==> config.mk <==
export PLATFORM = asap7
export DESIGN_NAME = mio_bus_responder_flat
export DESIGN_NICKNAME = d
export VERILOG_FILES = /design/src/rtl/mio_bus_responder_if.sv /design/src/rtl/mio_bus_responder.sv /design/src/flat_wrapper.sv
export SDC_FILE = /design/constraint.sdc
export NUM_CORES = 1
export LEC_CHECK = 0
export ABC_AREA = 1
export BUFFER_PORTS_ARGS = -buffer_cell BUFx4_ASAP7_75t_R
export CELL_PAD_IN_SITES_DETAIL_PLACEMENT = 1
export CELL_PAD_IN_SITES_GLOBAL_PLACEMENT = 1
export CORE_ASPECT_RATIO = 1.1
export CORE_MARGIN = 2
export CORE_UTILIZATION = 44
export CORNER = BC
export CTS_BUF_LIST = BUFx4_ASAP7_75t_R BUFx8_ASAP7_75t_R BUFx16f_ASAP7_75t_R
export DETAILED_ROUTE_END_ITERATION = 10
export GPL_TIMING_DRIVEN = 0
export PLACE_DENSITY_LB_ADDON = 0.05
export SLEW_MARGIN = 25
export SYNTH_ARGS = -nofsm -noshare
export SYNTH_HDL_FRONTEND = slang
export SYNTH_SLANG_ARGS = --single-unit
==> constraint.sdc <==
# times in ps, capacitances in fF
create_clock -name clk -period 480 [get_ports clk]
set_clock_uncertainty 20 [all_clocks]
set_input_delay 24 -clock clk [delete_from_list [all_inputs] [get_ports clk]]
set_output_delay 24 -clock clk [all_outputs]
set_load 2 [all_outputs]
==> src/rtl/mio_bus_responder_if.sv <==
// CPU-side memory/IO handshake bundle: request strobe, direction, address,
// write data going in; completion pulse and read data coming back.
interface mio_bus_responder_if;
  logic        CPU_MIO;
  logic        mem_w;
  logic [31:0] addr;
  logic [31:0] Data_out;
  logic        MIO_ready;
  logic [31:0] Data_in;

  modport master (
    output CPU_MIO, mem_w, addr, Data_out,
    input  MIO_ready, Data_in
  );

  modport slave (
    input  CPU_MIO, mem_w, addr, Data_out,
    output MIO_ready, Data_in
  );
endinterface

==> src/rtl/mio_bus_responder.sv <==
// Memory/IO bus responder: decodes RAM / GPIO / counter regions, inserts wait
// states, then completes with a one-cycle MIO_ready. Optional MIO_BUS_ERR_EN adds bus_err.
module mio_bus_responder #(
  parameter int WAIT_CYCLES = 0,
  parameter int RAM_AW      = 10
) (
  input  logic              clk,
  input  logic              rst,
  mio_bus_responder_if.slave bus,
  output logic [RAM_AW-1:0] ram_addr,
  output logic              ram_we,
  input  logic [31:0]       ram_dout,
  input  logic [31:0]       counter_val,
  output logic              counter_we,
  output logic [31:0]       bus_wdata,
  output logic [31:0]       gpio_out
`ifdef MIO_BUS_ERR_EN
  ,
  output logic              bus_err
`endif
);

  typedef enum logic [1:0] {IDLE, ACCESS, SETTLE, DONE} state_t;
  typedef enum logic [1:0] {REG_RAM, REG_GPIO, REG_CNT, REG_NONE} region_t;

  state_t              state_q, state_d;
  region_t             region_q, region_d;
  logic [3:0]          cnt_q, cnt_d;
  logic                we_q, we_d;
  logic [31:0]         wdata_q, wdata_d;
  logic [RAM_AW-1:0]   raddr_q, raddr_d;
  logic [31:0]         din_q, din_d;
  logic [31:0]         gpio_q, gpio_d;
  logic                mio_ready;

  logic unused_addr_bits;
  assign unused_addr_bits = ^{bus.addr[27:RAM_AW+2], bus.addr[1:0]};

  function automatic region_t decode(input logic [3:0] nib);
    case (nib)
      4'h0:    decode = REG_RAM;
      4'hE:    decode = REG_GPIO;
      4'hF:    decode = REG_CNT;
      default: decode = REG_NONE;
    endcase
  endfunction

  always_ff @(posedge clk or posedge rst) begin
    if (rst) begin
      state_q  <= IDLE;
      region_q <= REG_NONE;
      cnt_q    <= 4'd0;
      we_q     <= 1'b0;
      wdata_q  <= 32'd0;
      raddr_q  <= '0;
      din_q    <= 32'd0;
      gpio_q   <= 32'd0;
    end else begin
      state_q  <= state_d;
      region_q <= region_d;
      cnt_q    <= cnt_d;
      we_q     <= we_d;
      wdata_q  <= wdata_d;
      raddr_q  <= raddr_d;
      din_q    <= din_d;
      gpio_q   <= gpio_d;
    end
  end

  always_comb begin
    state_d  = state_q;
    region_d = region_q;
    cnt_d    = cnt_q;
    we_d     = we_q;
    wdata_d  = wdata_q;
    raddr_d  = raddr_q;
    din_d    = din_q;
    gpio_d   = gpio_q;
    case (state_q)
      IDLE: begin
        if (bus.CPU_MIO) begin
          we_d     = bus.mem_w;
          region_d = decode(bus.addr[31:28]);
          wdata_d  = bus.Data_out;
          raddr_d  = bus.addr[RAM_AW+1:2];
          cnt_d    = 4'(WAIT_CYCLES);
          state_d  = ACCESS;
        end
      end
      ACCESS: begin
        if (cnt_q == 4'd0) state_d = SETTLE;
        else               cnt_d   = cnt_q - 4'd1;
      end
      SETTLE: begin
        state_d = DONE;
        // Reads capture the selected source; writes keep the previous Data_in.
        if (!we_q) begin
          case (region_q)
            REG_RAM:  din_d = ram_dout;
            REG_GPIO: din_d = gpio_q;
            REG_CNT:  din_d = counter_val;
            default:  din_d = 32'd0;
          endcase
        end else if (region_q == REG_GPIO) begin
          gpio_d = wdata_q;
        end
      end
      default: state_d = IDLE;
    endcase
  end

  always_comb begin
    mio_ready  = (state_q == DONE);
    ram_we     = mio_ready && we_q && (region_q == REG_RAM);
    counter_we = mio_ready && we_q && (region_q == REG_CNT);
`ifdef MIO_BUS_ERR_EN
    bus_err    = mio_ready && (region_q == REG_NONE);
`endif
  end

  assign bus.MIO_ready = mio_ready;
  assign bus.Data_in   = din_q;
  assign ram_addr      = raddr_q;
  assign bus_wdata     = wdata_q;
  assign gpio_out      = gpio_q;

endmodule

==> src/flat_wrapper.sv <==
// flat-port wrapper written by rule: the top's interface ports become plain ports
module mio_bus_responder_flat 
#(
  parameter int WAIT_CYCLES = 0,
  parameter int RAM_AW      = 10
)
  (clk, rst, ram_addr, ram_we, ram_dout, counter_val, counter_we, bus_wdata, gpio_out, bus_CPU_MIO, bus_mem_w, bus_addr, bus_Data_out, bus_MIO_ready, bus_Data_in);
  mio_bus_responder_if bus_i ();
  input  logic clk;
  input  logic rst;
  output logic [RAM_AW-1:0] ram_addr;
  output logic ram_we;
  input  logic [31:0] ram_dout;
  input  logic [31:0] counter_val;
  output logic counter_we;
  output logic [31:0] bus_wdata;
  output logic [31:0] gpio_out;
  input wire logic [$bits(bus_i.CPU_MIO)-1:0] bus_CPU_MIO;
  input wire logic [$bits(bus_i.mem_w)-1:0] bus_mem_w;
  input wire logic [$bits(bus_i.addr)-1:0] bus_addr;
  input wire logic [$bits(bus_i.Data_out)-1:0] bus_Data_out;
  output wire logic [$bits(bus_i.MIO_ready)-1:0] bus_MIO_ready;
  output wire logic [$bits(bus_i.Data_in)-1:0] bus_Data_in;
  assign bus_i.CPU_MIO = bus_CPU_MIO;
  assign bus_i.mem_w = bus_mem_w;
  assign bus_i.addr = bus_addr;
  assign bus_i.Data_out = bus_Data_out;
  assign bus_MIO_ready = bus_i.MIO_ready;
  assign bus_Data_in = bus_i.Data_in;
  mio_bus_responder #(.WAIT_CYCLES(WAIT_CYCLES), .RAM_AW(RAM_AW)) u_core (.clk(clk), .rst(rst), .bus(bus_i), .ram_addr(ram_addr), .ram_we(ram_we), .ram_dout(ram_dout), .counter_val(counter_val), .counter_we(counter_we), .bus_wdata(bus_wdata), .gpio_out(gpio_out));
endmodule
==> flow_metrics.tcl, run 1 <==
set metrics [dict create \
    status "stopped before the end" \
    lastStage "global routing (5_1_grt)" \
    error_line "[ERROR DPL-0033] detailed placement checks failed during check placement." \
    dpl.hpwl_um 2170 \
    num_io_pins 241 \
    htreeDepth 4 \
    synth-simple-area-share 0.136 \
    die_w_um 17.7 \
    yosys.area_share.xor_xnor 0 \
    synth-adder-area-share 0 \
    syn_area_per_cell_um2 0.152 \
    ys_seq_area_frac 0.479 \
    fp-row-count 55 \
    ys_seq_elements 115 \
    place_ws_ps 269 \
    netlist_area_um2 91.0 \
    gp_congestion 0.569 \
    cts-root-buf "BUFx4" \
    synth_cells 600 \
    clkSinkCount 115 \
    post_cts.repair.setup_buffers 0 \
    ys_warn_count 1 \
    synth-main-ff-cell "DFFASRHQNx1" \
    yosysUniqueCellTypes 25 \
    cts_inserted_buffers 17 \
    initial_utilization 0.450 \
    synth_comb_area_leader "compound AO/OA/AOI/OAI gates" \
    die_h_um 19.1 \
    cts-resized-gates 0 \
    cts_buffer_depth 2 \
    port_buffers 222 \
    synth_compound_area_frac 0.273 \
    grt_max_degree 44 \
    synthArstFlopShare 1.00 \
]
## cell families after synthesis
family	count (synthesis)
AOI/OAI and AO/OA	216
buffers and inverters	155
DFF	115
and+or+nand+nor	113
other	1
## cell usage after synthesis (6+ instances only)
cell	number	area [µm²]
DFFASRHQNx1	115	43.6
INVx1	104	4.55
OAI21x1	70	8.16
AOI21x1	69	8.05
AND2x2	50	4.37
AO21x1	44	3.85
AOI22x1	32	4.67
AND2x4	28	4.08
BUFx2	19	1.39
NAND2x1	15	1.31
INVx2	13	0.758
BUFx12f	9	2.36
NOR2x1	7	0.612
NAND3x1	6	0.962
## through the flow
step	util	cell area, µm²	std cells
2_1_floorplan	-	95.9	714
3_3_place_gp	0.603	122	1046
3_5_place_dp	0.606	122	1048
4_1_cts	0.717	145	1297
## what timing repair did
| item | in CTS |
|---|---|
| hold buffers | 217 |
| hold endpoints to repair | 153 |
| setup endpoints to repair | 0 |
==> run 2: changes to the inputs <==
CELL_PAD_IN_SITES_DETAIL_PLACEMENT = default   (was 1)
CELL_PAD_IN_SITES_GLOBAL_PLACEMENT = default   (was 1)
CORE_ASPECT_RATIO = default   (was 1.1)
CORE_UTILIZATION = 40   (was 44)
CTS_BUF_LIST = default   (was BUFx4_ASAP7_75t_R BUFx8_ASAP7_75t_R BUFx16f_ASAP7_75t_R)
PLACE_DENSITY_LB_ADDON = 0.15   (was 0.05)
==> run 2 against run 1 <==
Compared with the run above: the flow now finishes without violations; area after synthesis unchanged; synthesized cell count unchanged.
==> flow_metrics.tcl, run 2 <==
set metrics [dict create \
    antenna_cells 0 \
    ir_worst_vdd_uv 6190 \
    critPathSlowestCell "DFFASRHQNx1" \
    regArea_um2 43.6 \
    wire_per_inst_um 1.96 \
    yosysUniqueCellTypes 25 \
    dieArea_um2 364 \
    cp.arrival_ps 234 \
    slew_viol_final 0 \
    critPathLaunch "u_core.region_q[1]" \
    cts_buffer_depth 2 \
    rr_endpoint "u_core.bus.Data_in[31]" \
    hold_depth 7 \
    period_needed_ps 278 \
    p_leak_nw 90.3 \
    gp_congestion 0.559 \
    period_share 0.579 \
    initial_utilization 0.408 \
    post_cts.repair.setup_buffers 0 \
    grt_max_degree 45 \
    grt_pass1_wl_um 4040 \
    cpLargestDelayFamily "buffers and inverters" \
    ys_seq_elements 115 \
    clkSinkCount 115 \
    finalNetCount 1495 \
    fmax_mhz 3600 \
    reg2regPathDepth 9 \
    core_area_um2 223 \
    insertion_delay_ps 62 \
    reg2reg_from "u_core.state_q[0]" \
    vias_per_cell 5.80 \
    setup_violations 0 \
    yosysTopAreaCellShare 0.479 \
    drcViolationCount 0 \
    hold_end "u_core.region_q[0]" \
    cts-root-buf "BUFx4" \
    cts-resized-gates 0 \
    path_max_fanout 10 \
    fp-row-count 55 \
    yosysMostFrequentCell "DFFASRHQNx1" \
    fill_cells 1079 \
    initialDrtViolationCount 142 \
    maxSlewHeadroom 0.664 \
    fin_ws_ps 202 \
    synthTopCellsByArea "DFFASRHQNx1, OAI21x1, AOI21x1" \
    top_layer_used "M5" \
    synth_top_area_cell "DFFASRHQNx1" \
    min-delay-start "bus_addr[29]" \
    grt_usage 0.0883 \
    crit_type "flop to primary output" \
    drive_gt1_frac 0.579 \
    synth-main-ff-cell "DFFASRHQNx1" \
    dpl.hpwl_um 1990 \
    globalRouteOverflowTotal 0 \
    grt_pass1_vias 7314 \
    m4_length_um 297 \
    fin_tns_setup_ps 0 \
    die_h_um 19.1 \
    multi_input_area_um2 37.2 \
    m3WireLength_um 1400 \
    reg2reg_setup_slack_ps 252 \
    ys_warn_count 1 \
    num_io_pins 241 \
    ant_nets 0 \
    cts_tree "done" \
    cp-start-kind "flop" \
    final_cell_mix "BUFx2, BUFx4, DFFASRHQNx1, TIEHIx1, INVx1" \
    critPathRequiredTime_ps 436 \
    port_buffers 222 \
    hold_viol 0 \
    rsz0062_at_grt "false" \
    area_growth_syn_to_layout_pct 73.3 \
    m2_length_um 1050 \
    worst_setup_path_end_kind "primary output" \
    min_path_type "primary input to flop" \
    place_ws_ps 268 \
    ys_seq_area_frac 0.479 \
    tightest_slew_ps 107 \
    synthArstFlopShare 1.00 \
    synthTopCellsByCount "DFFASRHQNx1, INVx1, OAI21x1" \
    syn_area_per_cell_um2 0.152 \
    drt-total-wl_um 2910 \
    maxCapViolCount 0 \
    path_buf_inv 3 \
    cts_inserted_buffers 17 \
    crit_path_max_incr_delay_ps 54 \
    cts.clk_slew.worst_paths_ps 12 \
    die_w_um 19.1 \
    worstPathCellList "INVx2 -> AND2x2 -> BUFx2 -> AND3x1 -> BUFx4" \
    final_common_cell "BUFx2" \
    htreeDepth 4 \
    power_mw 2.96 \
    synth_cells 600 \
    first_pass_iters 4 \
    netlist_area_um2 91.0 \
    vias 8623 \
    status "finished clean" \
    power.density_nw_per_um2 18800 \
]
## run 2: cell counts after synthesis
No cell type changed its count.
## run 2: worst max-delay path by stage
stage / slack, ps / depth (start not counted) / to
floorplan: 135 / 1 / u_core.region_q[0]
global placement: 31 / 2 / u_core.region_q[0]
detailed placement: 268 / 5 / counter_we
CTS: 201 / 5 / counter_we
global route: 194 / 5 / counter_we
finish: 202 / 5 / counter_we
## run 2: layer usage
layer | global-route usage | up-vias
M5 | 0.0369 | 0
M4 | 0.0421 | 142
M2 | 0.190 | 4620
M6 | 0 | 0
M1 | - | 3323
M7 | 0 | -
M3 | 0.166 | 538
## run 2: per-stage QoR
stage	instances	hold WS (ps)	util	cell area, µm²
5_1_grt	1486	4.01	0.707	158
3_5_place_dp	1048	18.2	0.549	122
4_1_cts	1300	-39.6	0.646	144
2_1_floorplan	714	5.41	-	95.9
3_3_place_gp	1046	17.4	0.546	122
6_report	1486	3.89	0.707	158
## run 2: final cells by class
cell class / instances / area share
well taps: 110 / 0.0203
clock inverters: 8 / 0.00462
inverters: 118 / 0.0344
flip-flops and latches: 115 / 0.277
plain buffers: 37 / 0.0299
tie cells: 115 / 0.0319
clock buffers: 24 / 0.0306
multi-input cells: 329 / 0.236
repair buffers: 630 / 0.336
## run 2: where the power goes
group / switching (mW) / total (mW) / internal [mW]
logic: 0.825 / 1.77 / 0.941
clock network: 0.169 / 0.459 / 0.290
registers: 0.122 / 0.737 / 0.614
## run 2: kinds of logic (layout without fill, tap and decap cells)
logic type / after synthesis / after routing / share of synthesized area
AND/OR/NAND/NOR: 113 / 113 / 0.136
flip-flops: 115 / 115 / 0.479
buffers and inverters: 155 / 817 / 0.111
other: 1 / 115 / 0.000481
AO/OA/AOI/OAI: 216 / 216 / 0.273
## run 2: worst register-to-register path, stage by stage (launching register included)
cell	delay (ps)
DFFASRHQNx1	42
BUFx6f	19
INVx4	8
NOR2x2	11
NAND2x2	34
BUFx12f	29
AOI21x1	13
BUFx2	16
AOI21x1	8
BUFx2	13
## run 2: what timing repair did
action,4_1_cts,5_1_grt
hold endpoints to repair,112,111
endpoints found under the setup margin,0,0
hold buffers,220,186
Power figures use the tool's default switching activity.
==> run 3: changes to the inputs <==
clock period = 260 ps   (was 480 ps; I/O delays follow)
==> run 3 against run 2 <==
Compared with the run above: the flow now finishes with violations (negative hold slack); critical path depth is 2 higher; largest power group unchanged; critical path type is now flop to flop; largest cell class unchanged; first-iteration DRC count shrank 3.5%; wire length is 4.0% higher; final cell count rose by 4.8%; highest routed layer unchanged; combinational power grew 92%.
==> flow_metrics.tcl, run 3 (synthesis results as in run 2) <==
set metrics [dict create \
    status "complete, but fails checks" \
    violations "negative hold slack" \
    p_sw_frac 0.380 \
    hold_end "u_core.bus.Data_in[8]" \
    placed_area_um2 122 \
    period_needed_ps 252 \
    cp-start-kind "flop" \
    reg2reg_setup_slack_ps 8 \
    pwr-share-clk 0.148 \
    hold_viol 6 \
    drive_gt1_frac 0.600 \
    ir_worst_vdd_uv 9810 \
    fin_area_um2 163 \
    dieArea_um2 364 \
    regArea_um2 43.6 \
    grt_pass1_wl_um 4020 \
    worst_setup_path_end_kind "flop" \
    min-delay-start "counter_val[8]" \
    wire_per_inst_um 1.94 \
    setup_violations 0 \
    vias_per_cell 5.79 \
    die_h_um 19.1 \
    critPathRequiredTime_ps 288 \
    crit_type "flop to flop" \
    min_path_type "primary input to flop" \
    tightest_slew_ps 97.6 \
    seq_power_share 0.244 \
    fin_tns_setup_ps 0 \
    initial_utilization 0.408 \
    hold_depth 7 \
    final_common_cell "BUFx2" \
    htreeDepth 4 \
    num_io_pins 241 \
    initialDrtViolationCount 137 \
    globalRouteOverflowTotal 0 \
    period_share 0.970 \
    rsz0062_at_grt "false" \
    fmax_mhz 3970 \
    rr_endpoint "u_core.bus.Data_in[0]" \
    area_growth_syn_to_layout_pct 79.1 \
    clkSinkCount 115 \
    gp_congestion 0.554 \
    path_max_fanout 15 \
    die_w_um 19.1 \
    cts.clk_slew.worst_paths_ps 14 \
    grt_max_degree 46 \
    maxCapViolCount 0 \
    grt_usage 0.0874 \
    drt-total-wl_um 3030 \
    drcViolationCount 0 \
    comb_power_share 0.609 \
    insertion_delay_ps 62 \
    reg2regPathDepth 7 \
    fp-row-count 55 \
    cts_buffer_depth 2 \
    finalNetCount 1566 \
    maxSlewHeadroom 0.695 \
    first_pass_iters 3 \
    power.density_nw_per_um2 34300 \
    vias 9014 \
    cp.arrival_ps 280 \
    core_area_um2 223 \
    slew_viol_final 0 \
    cts_inserted_buffers 17 \
    ant_nets 0 \
    final_cell_mix "BUFx2, BUFx4, DFFASRHQNx1, TIEHIx1, INVx1" \
    cts-root-buf "BUFx4" \
    p_leak_nw 93.7 \
    reg2reg_from "u_core.region_q[0]" \
    port_buffers 222 \
    multi_input_area_um2 37.3 \
    antenna_cells 0 \
    grt_pass1_vias 7259 \
    dpl.hpwl_um 2000 \
    internal_power_mw 3.46 \
    power.switching_mw 2.12 \
    holdWs_ps -4.35 \
    cts_tree "done" \
    fill_cells 1041 \
]
run 3: worst max-delay path by stage:
stage | from | slack, ps | cells past startpoint | to
final | u_core.region_q[0] | 8 | 7 | u_core.bus.Data_in[0]
after global routing | u_core.region_q[0] | 1 | 7 | u_core.bus.Data_in[0]
after CTS | u_core.region_q[1] | 6 | 4 | counter_we
after detailed placement | u_core.region_q[1] | 56 | 7 | u_core.gpio_out[19]
after global placement | rst | 9 | 2 | u_core.region_q[0]
after floorplan | rst | 74 | 1 | u_core.region_q[0]
run 3: timing repair:
item                                   4_1_cts  5_1_grt
hold buffers                               218      261
cloned                                       0        0
resized for setup                            0        1
endpoints found under the hold margin      195       78
setup endpoints to repair                    2        1
setup buffers                                0        0
run 3: power groups by stage:
stage / combinational [mW] / sequential, mW / clock [mW]
floorplan: 1.89 / 1.34 / 0
global placement: 2.70 / 1.37 / 0
detailed placement: 2.72 / 1.37 / 0
CTS: 3.06 / 1.36 / 0.831
global route: 3.54 / 1.38 / 0.854
finish: 3.40 / 1.36 / 0.824
run 3: critical path, cell delays in order (launching register included):
cell and delay, ps:
DFFASRHQNx1 58, AND2x2 46, BUFx2 39, AOI22x1 13, BUFx2 18, AOI21x1 8, BUFx2 13, BUFx2 12
run 3: cell type report:
type	instances	area share
Clock inverter	11	0.00779
Multi-Input combinational cell	329	0.229
Clock buffer	21	0.0264
Inverter	118	0.0333
Sequential cell	115	0.268
Buffer	35	0.0280
Tap cell	110	0.0197
Timing Repair Buffer	703	0.357
Tie cell	115	0.0309
run 3: metrics by stage:
stage / setup WS (ps) / util / cells / power [mW]
after global routing: 1.13 / 0.731 / 1557 / 5.77
after global placement: 8.86 / 0.546 / 1046 / 4.07
final: 7.80 / 0.731 / 1557 / 5.58
after floorplan: 74.1 / - / 714 / 3.23
after detailed placement: 55.6 / 0.549 / 1048 / 4.09
after CTS: 6.24 / 0.645 / 1296 / 5.24
run 3: routing by layer:
| metal | vias up | wire length (µm) | track usage |
|---|---|---|---|
| M4 | 139 | 322 | 0.0387 |
| M2 | 4796 | 1060 | 0.194 |
| M1 | 3465 | - | - |
| M3 | 614 | 1500 | 0.165 |
| M7 | - | 0 | 0 |
| M6 | 0 | 0 | 0 |
| M5 | 0 | 143 | 0.0321 |
==> run 4: changes to the inputs <==
PLACE_DENSITY = 0.66   (was default)
PLACE_DENSITY_LB_ADDON = default   (was 0.15)
==> run 4 against run 3 <==
Compared with the run above: the flow still finishes with violations (negative hold slack); global-route usage grew 0.076 points; die area is the same; via count down 0.79%; first-iteration DRC count down 36%; cell area is 0.27% lower; critical path type unchanged; largest cell class unchanged; largest power group unchanged; highest routed layer is now M7.
==> flow_metrics.tcl, run 4 (synthesis results as in run 2) <==
set metrics [dict create \
    ir_worst_vdd_uv 11600 \
    port_buffers 222 \
    cts-root-buf "BUFx4" \
    grt_pass1_vias 7400 \
    seq_power_share 0.244 \
    gr-usage-m3 0.173 \
    ant_nets 0 \
    comb_power_share 0.610 \
    fp-row-count 55 \
    crit_type "flop to flop" \
    cts_inserted_buffers 17 \
    maxCapViolCount 0 \
    drt-total-wl_um 3050 \
    first_pass_iters 4 \
    period_needed_ps 242 \
    path_max_fanout 10 \
    violations "negative hold slack" \
    place_ws_ps 56.5 \
    tightest_slew_ps 118 \
    die_h_um 19.1 \
    grt_max_degree 45 \
    period_share 0.930 \
    setup_violations 0 \
    final_cell_mix "BUFx2, BUFx4, DFFASRHQNx1, TIEHIx1, INVx1" \
    p_sw_frac 0.377 \
    m2_length_um 1050 \
    dieArea_um2 364 \
    critPathLaunch "u_core.state_q[0]" \
    internal_power_mw 3.47 \
    initial_utilization 0.408 \
    vias 8943 \
    m4_usage 0.0284 \
    cts_buffer_depth 2 \
    globalRouteOverflowTotal 0 \
    grt.busiest_layer "M2" \
    worstPathCellList "BUFx6f -> INVx4 -> NOR2x2 -> NAND2x2 -> BUFx12f -> AOI21x1 -> BUFx2 -> AOI21x1 -> BUFx2 -> BUFx2" \
    area_growth_syn_to_layout_pct 78.6 \
    antenna_cells 0 \
    slew_viol_final 0 \
    cts_tree "done" \
    cp_common_cell "BUFx2" \
    maxSlewHeadroom 0.632 \
    fmax_mhz 4140 \
    num_io_pins 241 \
    die_w_um 19.1 \
    worst_setup_path_end_kind "flop" \
    fin_tns_setup_ps 0 \
    drive_gt1_frac 0.599 \
    pwr-share-clk 0.146 \
    core_area_um2 223 \
    cp-start-kind "flop" \
    critPathRequiredTime_ps 286 \
    reg2reg_setup_slack_ps 18 \
    cts.clk_slew.worst_paths_ps 11 \
    post_cts.repair.setup_buffers 0 \
    status "complete, but fails checks" \
    grt_usage 0.0882 \
    fin_ws_ps 18.3 \
    gp_congestion 0.561 \
    min_path_type "primary input to flop" \
    m2_usage 0.193 \
    initialDrtViolationCount 87 \
    p_leak_nw 93.5 \
    htreeDepth 4 \
    rsz0062_at_grt "false" \
    reg2reg_from "u_core.state_q[0]" \
    insertion_delay_ps 63 \
    vias_per_cell 5.75 \
    power.switching_mw 2.10 \
    critPathSlowestCell "DFFASRHQNx1" \
    grt_pass1_wl_um 4090 \
    rr_endpoint "u_core.bus.Data_in[0]" \
    final_common_cell "BUFx2" \
    dpl.hpwl_um 2010 \
    power.density_nw_per_um2 34300 \
    reg2regPathDepth 10 \
    m3WireLength_um 1530 \
    finalNetCount 1563 \
    crit_path_max_incr_delay_ps 42 \
    holdWs_ps -19.7 \
    m4_length_um 275 \
    hold_viol 5 \
    drcViolationCount 0 \
    wire_per_inst_um 1.96 \
    endpoint "u_core.bus.Data_in[0]" \
    cp.arrival_ps 268 \
    clkSinkCount 115 \
]
## run 4: critical path, delay by kind of cell (launching register included)
kind / cells / cell delay (ps)
buf+inv: 6 / 93
simple gates: 2 / 42
flops: 1 / 42
compound gates: 2 / 17
## run 4: through the flow
stage,util,std cells,hold slack [ps],area [µm²],power (mW)
global placement,0.546,1046,12.9,122,4.08
detailed placement,0.549,1048,12.5,122,4.09
global route,0.729,1554,-21.6,162,5.77
CTS,0.643,1294,-50.1,143,5.22
floorplan,-,714,-5.59,96.0,3.23
finish,0.729,1554,-19.7,162,5.57
## run 4: layout make-up
type                    count  area (µm²)
well taps                 110        3.21
clock buffers              23        4.49
clock inverters             9       0.802
inverters                 118        5.42
plain buffers              35        4.56
fillers                  1036        60.5
tie cells                 115        5.03
flip-flops and latches    115        43.6
repair buffers            700        58.0
multi-input cells         329        37.3
## run 4: power groups by stage
stage / Clock (mW) / Sequential, mW / Combinational [mW]
floorplan: 0 / 1.34 / 1.89
global placement: 0 / 1.37 / 2.71
detailed placement: 0 / 1.37 / 2.72
CTS: 0.815 / 1.35 / 3.05
global route: 0.840 / 1.38 / 3.55
finish: 0.811 / 1.36 / 3.40
## run 4: how the worst min path moves through the flow
stage          cells past startpoint            start                     end
2_1_floorplan                      2  counter_val[11]  u_core.bus.Data_in[11]
3_3_place_gp                       3  counter_val[25]  u_core.bus.Data_in[25]
3_5_place_dp                       2              rst      u_core.ram_addr[4]
4_1_cts                            3  counter_val[12]  u_core.bus.Data_in[12]
5_1_grt                            6     bus_addr[29]      u_core.region_q[1]
6_report                           6     bus_addr[29]      u_core.region_q[1]
## run 4: per-layer routing
metal	vias up	share of wire
M1	3459	-
M2	4766	0.34
M3	541	0.50
M4	173	0.090
M5	2	0.063
M6	2	0.00066
M7	-	0.00033
## run 4: what timing repair did
item	CTS	global route
resized for setup	0	2
hold endpoints to repair	156	77
hold buffers	216	260
setup endpoints to repair	2	1
pin swaps	0	0
